===== config.mk =====
export PLATFORM = ihp-sg13g2
export DESIGN_NAME = prio_code_decoder
export DESIGN_NICKNAME = d
export VERILOG_FILES = /design/src/rtl/prio_code_decoder.sv
export SDC_FILE = /design/constraint.sdc
export NUM_CORES = 1
export LEC_CHECK = 0
export ABC_AREA = 1
export CORE_MARGIN = 20
export CORE_UTILIZATION = 45
export CTS_CLUSTER_SIZE = 5
export DETAILED_ROUTE_END_ITERATION = 10
export DONT_BUFFER_PORTS = 1
export SETUP_SLACK_MARGIN = 0.15
export SLEW_MARGIN = 20
export SYNTH_ARGS = -nofsm -noshare
export SYNTH_HDL_FRONTEND = slang
export SYNTH_SLANG_ARGS = --single-unit

===== constraint.sdc =====
create_clock -name clk -period 1.5 [get_ports clk]
set_input_delay 0.15 -clock clk [delete_from_list [all_inputs] [get_ports clk]]
set_output_delay 0.15 -clock clk [all_outputs]
set_load 0.01 [all_outputs]

===== src/rtl/prio_code_decoder.sv =====
// Priority-code frame decoder: rebuilds an 8-bit request vector from a frame
// of priority-encoder code words, and reports its ones count and protocol errors.
module prio_code_decoder #(
    parameter int CHECK_ORDER = 1
) (
    input  logic       clk,
    input  logic       rst_n,
    input  logic       in_valid,
    output logic       in_ready,
    input  logic [3:0] in_code,
    input  logic       in_last,
    output logic       out_valid,
    input  logic       out_ready,
    output logic [7:0] out_vec,
    output logic [3:0] out_count,
    output logic       out_order_err,
    output logic       out_zero_err
);

    typedef enum logic {COLLECT, HOLD} state_t;

    state_t     state;
    logic [7:0] acc;
    logic       order_err;
    logic       zero_err;
    logic [2:0] prev_idx;
    logic       first;

    logic [2:0] idx;
    logic       all_zero;
    logic       accept;
    logic [7:0] acc_nxt;
    logic       order_err_nxt;
    logic       zero_err_nxt;

    // Ones count of the rebuilt vector; range 0..8 always fits in 4 bits.
    function automatic logic [3:0] popcount8(input logic [7:0] v);
        logic [3:0] cnt;
        cnt = 4'd0;
        for (int i = 0; i < 8; i++) begin
            cnt = cnt + 4'(v[i]);
        end
        return cnt;
    endfunction

    assign idx      = in_code[3:1];
    assign all_zero = in_code[0];
    assign accept   = in_valid && in_ready && (state == COLLECT);

    // Next accumulator and sticky error values including the current word.
    always_comb begin
        acc_nxt       = acc;
        order_err_nxt = order_err;
        zero_err_nxt  = zero_err;
        if (!all_zero) begin
            acc_nxt = acc | (8'b1 << idx);
            if ((CHECK_ORDER != 0) && !first && (idx >= prev_idx)) begin
                order_err_nxt = 1'b1;
            end
        end else if (!(first && in_last)) begin
            zero_err_nxt = 1'b1;
        end
    end

    // Frame collection / result hold state machine with registered handshakes.
    always_ff @(posedge clk) begin
        if (!rst_n) begin
            state         <= COLLECT;
            in_ready      <= 1'b0;
            out_valid     <= 1'b0;
            out_vec       <= 8'd0;
            out_count     <= 4'd0;
            out_order_err <= 1'b0;
            out_zero_err  <= 1'b0;
            acc           <= 8'd0;
            order_err     <= 1'b0;
            zero_err      <= 1'b0;
            prev_idx      <= 3'd0;
            first         <= 1'b1;
        end else begin
            case (state)
                COLLECT: begin
                    in_ready <= 1'b1;
                    if (accept) begin
                        acc       <= acc_nxt;
                        order_err <= order_err_nxt;
                        zero_err  <= zero_err_nxt;
                        first     <= 1'b0;
                        if (!all_zero) begin
                            prev_idx <= idx;
                        end
                        if (in_last) begin
                            out_vec       <= acc_nxt;
                            out_count     <= popcount8(acc_nxt);
                            out_order_err <= order_err_nxt;
                            out_zero_err  <= zero_err_nxt;
                            out_valid     <= 1'b1;
                            in_ready      <= 1'b0;
                            state         <= HOLD;
                        end
                    end
                end
                HOLD: begin
                    if (out_ready) begin
                        out_valid <= 1'b0;
                        in_ready  <= 1'b1;
                        state     <= COLLECT;
                        acc       <= 8'd0;
                        order_err <= 1'b0;
                        zero_err  <= 1'b0;
                        prev_idx  <= 3'd0;
                        first     <= 1'b1;
                    end
                end
                default: begin
                    state    <= COLLECT;
                    in_ready <= 1'b0;
                end
            endcase
        end
    end

endmodule


==> results.cfg, run 1 <==
[outcome]
status = finished, final reports clean

[power]
power_leakage_uw = 0.173
total_switching_power_uw = 292
comb_power_share_pct = 6.8
max-vdd-ir-drop_mv = 2.86
swShare_pct = 17.1
clkPwrFrac_pct = 24.7
power_density_mw_per_mm2 = 490
internal_power_uw = 1410
p_seq_share_pct = 68.5

[floorplan]
core_mm2 = 0.00606
start_util_pct = 48.0
rows = 20
die-width_um = 120
io-pin-count = 25
die_area_mm2 = 0.0145
nWellTaps = 0
die_h_um = 120

[synthesis]
ys_types = 20
yosys.area_share.simple_pct = 23.8
synth_cells = 198
netlist_area_mm2 = 0.00291
synth_top_cell_by_area = dfrbpq_1
yosysSeqAreaShare_pct = 52.2
synth.avg_cell_area_um2 = 14.7
ys_warn_count = 1
synth_top_area_share_pct = 52.2
synth_compound_area_share_pct = 16.1
synth_comb_area_leader = simple AND/OR/NAND/NOR gates
synth-seq-cells = 31
synth_xor_area_share_pct = 1.50
muxShareOfSynthArea_pct = 0
ys_top_cells_by_area = dfrbpq_1 (52%), a21oi_1 (6.6%), nand2_1 (6.2%), nor2_1 (6.0%), o21ai_1 (5.6%)

[setup_path]
slowest_delay_ns = 0.19
crit_slowest_cell = dfrbpq_2
crit_arrival_ns = 1.53
r2r_start = acc[3]
cp_common_cell = nor2_1
cp-start-kind = flip-flop
cp_cell_sequence = a21oi_2 > inv_2 > nand3_1 > nand3_1 > buf_1 > buf_1 > and2_1 > nand2_1 > nand2_2 > xnor2_1 > nor2_1 > nor2_1 > nor2_1 > nor2b_1 > nor2b_1
cp_num_buf_inv = 3
path_max_fanout = 5
ff2ff_path_depth = 15
path_delay_family = simple AND/OR/NAND/NOR gates
critPathKind = reg -> reg
cp-end-kind = flip-flop
rr_endpoint = out_count[2]
cp.required_ns = 1.61
r2r_slack_ns = 0.08

[grt]
grt_pass1_wl_mm = 8.25
grt_max_degree = 16
grt_pass1_vias = 1365
antenna_found_initial = 0
grt.total_usage_pct = 5.40
grt_overflow_total = 0

[timing]
worst-slew-pin-transition_ns = 0.253
tns_ns = 0
fmax_ghz = 0.702
finalCritPeriodShare_pct = 95.0
setup_viol = 0
period_needed_ns = 1.42
slew_viol_final = 0
slew_headroom_pct = 89.9
drv_fanout = 0
rsz0062_at_grt = true
fin_skew_ns = 0.00984
hold_violations = 0

[finish]
fin_nets = 269
area_growth_pct = 19.6
num_antenna_cells = 0
drive_above_1_share_pct = 14.7
fin_util_pct = 57.4

[drt]
drt-total-wl_mm = 5.23
wire_per_inst_um = 20.2
drt-initial-drc-count = 64
ant_nets = 0
dr.pass1.iters = 4
via_per_inst = 5.26
drc = 0
via_count = 1362

[clock_tree]
clockBufferDepth = 2
root_buffer = buf_4
htreeDepth = 3
cts_tree = built
clk_latency_ns = 0.23
clk_pin_slew_ns = 0.04
cts.sink_count = 31
cts_buffers = 9

[placed_design]
gp_congestion = 0.463
io_buffer_count = 0
hpwl_mm = 3.84

[worst_hold_path]
hold_end = out_vec[0]
hp-start = rst_n
min_path_type = in -> reg
holdPathStages = 2

[flow_run]
max_cap_viol_count = 0
power by group through the flow:
stage	clock network [µW]	logic [µW]	registers, µW
finish	420	116	1170
CTS	435	107	1170
global route	472	133	1170
global placement	0	104	1180
floorplan	0	85.0	1170
detailed placement	0	105	1180
kinds of logic after synthesis:
logic type,Yosys count
and+or+nand+nor,84
AOI/OAI and AO/OA,48
DFF,31
buffers and inverters,31
xor gates and xnor gates,3
other,1
Yosys cell counts:
cell,n
dfrbpq_1,31
nor2_1,24
nor2_2,4
nor2b_1,4
nand4_1,1
buf_1,4
nor3_1,10
nand3_1,10
inv_2,1
tiehi,1
inv_1,26
a21oi_2,4
nand2_1,25
a21o_1,1
o21ai_1,18
a21oi_1,21
xnor2_1,3
nand2_2,5
and2_1,1
a22oi_1,4
registers in the layout (all words and copies together) (netlist names):
name and flops:
state 1, out_valid 1, prev_idx 3, in_ready 1, order_err 1, acc 8, out_zero_err 1, out_vec 8
out_order_err 1, first 1, zero_err 1, out_count 4
through the flow:
| stage | setup slack (ns) | power (µW) | hold slack, ns | std cells | cell area (µm²) |
|---|---|---|---|---|---|
| 2_1_floorplan | 0.100 | 1260 | 0.237 | 228 | 3130 |
| 3_3_place_gp | -0.0173 | 1280 | 0.247 | 241 | 3220 |
| 3_5_place_dp | -0.0596 | 1280 | 0.248 | 241 | 3220 |
| 4_1_cts | 0.0912 | 1710 | 0.00629 | 254 | 3400 |
| 5_1_grt | -0.115 | 1770 | 0.000106 | 259 | 3480 |
| 6_report | 0.0754 | 1700 | 0.0130 | 259 | 3480 |
layout make-up:
type                    count  area (µm²)
fillers                   352        2580
flip-flops and latches     31        1520
multi-input cells         135        1240
tie cells                  31         225
repair buffers             25         200
inverters                  27         154
clock buffers               9         131
clock inverters             1        5.44
cells in the final DEF (no fill, tap or decap):
master	count
nor2_1	23
and2_1	1
buf_1	23
dfrbpq_1	28
dfrbpq_2	3
xnor2_1	3
o21ai_1	18
buf_4	9
nor3_1	10
a21oi_1	20
inv_1	24
nand2_1	18
a21o_1	1
nor2b_1	4
nand3_1	10
dlygate4sd3_1	2
a21oi_2	5
nand2_2	12
tiehi	31
a22oi_1	4
inv_2	4
nor2_2	5
nand4_1	1
routing by layer:
| metal | track usage [%] | vias up | wire length [µm] |
|---|---|---|---|
| Metal1 | - | 763 | - |
| Metal2 | 13.7 | 585 | 2680 |
| Metal3 | 8.56 | 14 | 2430 |
| Metal4 | 0 | 0 | 124 |
| Metal5 | 0 | - | 0 |
worst max path at each step:
stage | end | cells after the start | slack (ns) | start
2_1_floorplan | out_count[2] | 15 | 0.10 | in_code[0]
3_3_place_gp | out_count[2] | 16 | -0.02 | in_code[0]
3_5_place_dp | out_count[2] | 16 | -0.06 | in_code[0]
4_1_cts | out_count[2] | 16 | 0.09 | acc[1]
5_1_grt | out_count[2] | 14 | -0.12 | acc[3]
6_report | out_count[2] | 15 | 0.08 | acc[3]
repair_timing:
action	4_1_cts	5_1_grt
endpoints found under the hold margin	0	5
pin swaps	5	0
gates resized for setup	7	7
endpoints found under the setup margin	4	4
cloned	0	0
hold buffers	0	2
setup buffers	3	3
(Power assumes the default switching activity.)
==> run 2, diff against run 1 <==
--- a/config.mk
+++ b/config.mk
@@ -6,7 +6,7 @@
 export NUM_CORES = 1
 export LEC_CHECK = 0
 export ABC_AREA = 1
-export CORE_MARGIN = 20
+export CORE_MARGIN = 35
 export CORE_UTILIZATION = 45
 export CTS_CLUSTER_SIZE = 5
 export DETAILED_ROUTE_END_ITERATION = 10
==> run 2 against run 1 <==
  * Count of clock-buffer cells in the layout stayed put
  * Clock skew down 0.0046 ns
  * Die area is 56% higher
  * Sequential power hardly changed
  * Critical path depth decreased by 2
  * Largest power group unchanged
==> results.cfg, run 2 (same netlist as run 1, synthesis figures left out) <==
[outcome]
status = finished, final reports clean

[setup_path]
crit_slowest_cell = dfrbpq_2
cp_common_cell = nand2_2
path_delay_family = simple AND/OR/NAND/NOR gates
cp.required_ns = 1.60
cp_cell_sequence = inv_2 > nand2_2 > nand2_2 > nand2_2 > nand2_2 > nand3_1 > nand3_1 > nand3_1 > a21oi_2 > xnor2_1 > buf_1 > xnor2_1 > a21oi_1
cp-start-kind = flip-flop
r2r_slack_ns = 0.05
cp-end-kind = flip-flop
critPathKind = reg -> reg
path_max_fanout = 4
crit_arrival_ns = 1.56
slowest_delay_ns = 0.20
cp_num_buf_inv = 2

[worst_hold_path]
min_path_type = in -> reg

[grt]
grt.total_usage_pct = 3.50
grt_pass1_wl_mm = 8.48
grt_pass1_vias = 1392
grt_overflow_total = 0
antenna_found_initial = 0
grt_max_degree = 16

[drt]
via_per_inst = 5.30
via_count = 1389
drt-initial-drc-count = 67
drc = 0
dr.pass1.iters = 4
wl_metal3_mm = 2.49
drt-total-wl_mm = 5.46
wire_per_inst_um = 20.8
metal2_length_mm = 2.84
metal4_length_um = 125
ant_nets = 0

[floorplan]
die_area_mm2 = 0.0226
start_util_pct = 48.0
core_mm2 = 0.00606
io-pin-count = 25
nWellTaps = 0
rows = 20
die-width_um = 150
die_h_um = 150

[clock_tree]
cts_tree = built
htreeDepth = 3
clockBufferDepth = 2
root_buffer = buf_4
clk_pin_slew_ns = 0.04
cts.sink_count = 31
cts_buffers = 9
postCtsHoldBufs = 0
clk_latency_ns = 0.22

[finish]
num_antenna_cells = 0
layout_commonest_cell = tiehi
drive_above_1_share_pct = 12.2
fin_nets = 272
reg_top3 = acc: 8 flops, out_vec: 8 flops, out_count: 4 flops
finish.instance_area_mm2 = 0.00346
final_cell_mix = tiehi (31), dfrbpq_1 (29), buf_1 (28)
area_growth_pct = 19.1

[placed_design]
hpwl_mm = 4.32
place_area_mm2 = 0.00324
gp_congestion = 0.510
dp_slack_ns = -0.0803
io_buffer_count = 0

[power]
internal_power_uw = 1410
power_density_mw_per_mm2 = 488
power_leakage_uw = 0.176
clkPwrFrac_pct = 24.3
comb_power_share_pct = 6.6
p_seq_share_pct = 69.1
total_switching_power_uw = 280
max-vdd-ir-drop_mv = 4.86
swShare_pct = 16.6

[timing]
drv_fanout = 0
fin_skew_ns = 0.00522
period_needed_ns = 1.45
fmax_ghz = 0.688
finalCritPeriodShare_pct = 96.9
worst-slew-pin-transition_ns = 0.207
tns_ns = 0
rsz0062_at_grt = true
hold_slack_ns = 0.0184
hold_violations = 0
layout_setup_ws_ns = 0.0459
slew_headroom_pct = 91.8
slew_viol_final = 0
setup_viol = 0

[flow_run]
max_cap_viol_count = 0
run 2: cell types whose count changed in the layout (fill, tap and decap cells not counted), sizes merged:
cell	delta
buf	+5
dlygate4sd3	-2
run 2: worst register-to-register path, stage delays in order, from the launching register on:
cell	delay (ns)
dfrbpq_2	0.20
inv_2	0.03
nand2_2	0.05
nand2_2	0.06
nand2_2	0.06
nand2_2	0.03
nand3_1	0.15
nand3_1	0.09
nand3_1	0.14
a21oi_2	0.13
xnor2_1	0.13
buf_1	0.10
xnor2_1	0.08
a21oi_1	0.07
run 2: area by class of cell:
class | count | area (µm²)
Fill cell | 345 | 2600
Sequential cell | 31 | 1520
Inverter | 27 | 151
Timing Repair Buffer | 28 | 203
Clock inverter | 1 | 5.44
Clock buffer | 9 | 131
Multi-Input combinational cell | 135 | 1220
Tie cell | 31 | 225
run 2: worst paths after layout:
path         startpoint           end  cells past startpoint
max              acc[1]  out_count[1]                     13
min               rst_n  out_count[2]                      1
max reg2reg      acc[1]  out_count[1]                     13
min reg2reg       first         first                      2
run 2: metrics by stage:
stage          utilization, %  total power [µW]  std cells
6_report                 57.1              1690        262
5_1_grt                  57.1              1760        262
4_1_cts                  56.9              1700        261
3_5_place_dp             53.4              1290        243
3_3_place_gp             53.4              1290        243
2_1_floorplan               -              1260        228
run 2: what timing repair did:
item                       4_1_cts  5_1_grt
setup endpoints to repair        4        4
gates resized for setup          6        2
pin swaps                       11        4
setup buffers                    8        1
run 2: power groups by stage:
stage	clock, µW	combinational [µW]	sequential (µW)
global route	461	126	1170
finish	410	111	1170
global placement	0	104	1180
detailed placement	0	106	1180
CTS	422	108	1170
floorplan	0	85.0	1170
run 2: metal layers:
metal / track usage (%) / share of wire (%) / vias to the layer above
Metal4: 0 / 2.3 / 0
Metal5: 0 / 0 / -
Metal1: - / - / 772
Metal2: 8.66 / 52 / 596
Metal3: 5.66 / 46 / 21
==> run 3, diff against run 2 <==
--- a/config.mk
+++ b/config.mk
@@ -11,6 +11,7 @@
 export CTS_CLUSTER_SIZE = 5
 export DETAILED_ROUTE_END_ITERATION = 10
 export DONT_BUFFER_PORTS = 1
+export REMOVE_ABC_BUFFERS = 1
 export SETUP_SLACK_MARGIN = 0.15
 export SLEW_MARGIN = 20
 export SYNTH_ARGS = -nofsm -noshare
==> run 3 against run 2 <==
  * Cell area increased by 2.0%
  * Count of clock-buffer cells in the layout unchanged
  * Combinational power increased by 5%
==> results.cfg, run 3 (same netlist as run 1, synthesis figures left out) <==
[outcome]
status = finished, final reports clean

[grt]
antenna_found_initial = 0
grt_pass1_vias = 1398
grt_pass1_wl_mm = 8.40
grt_overflow_total = 0
grt_max_degree = 16
grt.total_usage_pct = 3.42

[setup_path]
critPathKind = reg -> reg
cp.required_ns = 1.60
slowest_delay_ns = 0.19
crit_slowest_cell = dfrbpq_2
crit_arrival_ns = 1.58
path_max_fanout = 4
cp-end-kind = flip-flop
cp_common_cell = buf_1
cp_cell_sequence = inv_1 > nand2_2 > nand2_2 > buf_1 > buf_1 > buf_1 > buf_1 > buf_1 > buf_1 > nand2_2 > inv_2 > nor2_2 > inv_2 > nand2_2 > xnor2_1 > nor2_1 > nor2_1 > nor2_1 > nor2b_1 > nor2b_1
r2r_start = acc[0]
r2r_slack_ns = 0.02
cp-start-kind = flip-flop
ff2ff_path_depth = 20
rr_endpoint = out_count[2]

[worst_hold_path]
min_path_type = in -> reg
hp-start = rst_n
holdPathStages = 2
hold_end = out_vec[6]

[drt]
via_per_inst = 5.33
dr.pass1.iters = 4
drc = 0
wire_per_inst_um = 20.0
via_count = 1428
drt-initial-drc-count = 63
ant_nets = 0
metal4_length_um = 112
metal2_length_mm = 2.82
wl_metal3_mm = 2.43
drt-total-wl_mm = 5.36

[finish]
final_cell_mix = tiehi (31), buf_1 (30), dfrbpq_1 (29)
multi_input_area_mm2 = 0.00124
fill_cells = 353
drive_above_1_share_pct = 15.7
num_antenna_cells = 0
seqCellArea_mm2 = 0.00152
layout_commonest_cell = tiehi
reg_top3 = acc: 8 flops, out_vec: 8 flops, out_count: 4 flops
fin_nets = 278
fin_util_pct = 58.3
fin_cells = 268
area_growth_pct = 21.5

[floorplan]
start_util_pct = 48.0
nWellTaps = 0
core_mm2 = 0.00606
die_h_um = 150
io-pin-count = 25
die_area_mm2 = 0.0226
rows = 20
die-width_um = 150

[placed_design]
io_buffer_count = 0
gp_congestion = 0.494
place_inst = 243
hpwl_mm = 4.11

[power]
power_leakage_uw = 0.169
power_density_mw_per_mm2 = 479
max-vdd-ir-drop_mv = 6.44

[clock_tree]
clockBufferDepth = 2
clk_latency_ns = 0.22
cts_buffers = 9
root_buffer = buf_4
cts_tree = built
clk_pin_slew_ns = 0.04
cts.sink_count = 31
htreeDepth = 3

[timing]
hold_violations = 0
fmax_ghz = 0.677
hold_slack_ns = 0.0195
fin_skew_ns = 0.00340
period_needed_ns = 1.48
worst-slew-pin-transition_ns = 0.244
finalCritPeriodShare_pct = 98.5
drv_fanout = 0
slew_viol_final = 0
setup_viol = 0
slew_headroom_pct = 90.3
rsz0062_at_grt = true

[flow_run]
max_cap_viol_count = 0
run 3: changes by cell type in the layout (fill, tap and decap cells not counted):
cell     change
buf_1        +2
buf_2        +4
inv_1        -2
inv_2        +2
nand2_1      -4
nand2_2      +4
run 3: worst max-delay path by stage:
stage / slack [ns] / from / to / depth (start not counted)
6_report: 0.02 / acc[0] / out_count[2] / 20
2_1_floorplan: 0.09 / in_code[3] / out_count[2] / 19
3_5_place_dp: -0.05 / in_code[3] / out_count[2] / 19
4_1_cts: 0.06 / acc[1] / out_count[2] / 15
5_1_grt: -0.10 / acc[1] / out_count[2] / 17
3_3_place_gp: -0.01 / in_code[3] / out_count[2] / 15
run 3: per-layer routing:
| layer | global-route usage, % | share of wire, % | up-vias |
|---|---|---|---|
| Metal5 | 0 | 0 | - |
| Metal4 | 0 | 2.1 | 0 |
| Metal3 | 5.58 | 45 | 20 |
| Metal2 | 8.38 | 53 | 628 |
| Metal1 | - | - | 780 |
run 3: critical path, delay by kind of cell, from the launching register on:
family,cells,cell delay (ns)
XOR/XNOR,1,0.12
buffers and inverters,9,0.53
flip-flops,1,0.19
AND/OR/NAND/NOR,10,0.52
run 3: power breakdown:
part / internal [µW] / switching [µW]
Combinational: 41.8 / 74.1
Sequential: 1150 / 17.3
Clock: 221 / 187
run 3: cell type report:
cell class | instances | area share (%)
Multi-Input combinational cell | 135 | 35.1
Sequential cell | 31 | 43.1
Clock buffer | 9 | 3.70
Timing Repair Buffer | 34 | 7.19
Clock inverter | 1 | 0.154
Tie cell | 31 | 6.37
Inverter | 27 | 4.37
run 3: stage by stage:
stage	total power, µW	setup TNS (ns)	area [µm²]	worst slack (ns)
2_1_floorplan	1260	0	3100	0.0873
3_3_place_gp	1280	-0.0138	3230	-0.0138
3_5_place_dp	1290	-0.0977	3230	-0.0486
4_1_cts	1700	0	3450	0.0630
5_1_grt	1760	-0.288	3530	-0.105
6_report	1690	0	3530	0.0220
run 3: timing repair:
action | 4_1_cts | 5_1_grt
endpoints found under the hold margin | 0 | 0
hold buffers | 0 | 0
pin swaps | 10 | 10
gates resized for setup | 9 | 9
setup endpoints to repair | 4 | 7
setup buffers | 7 | 8
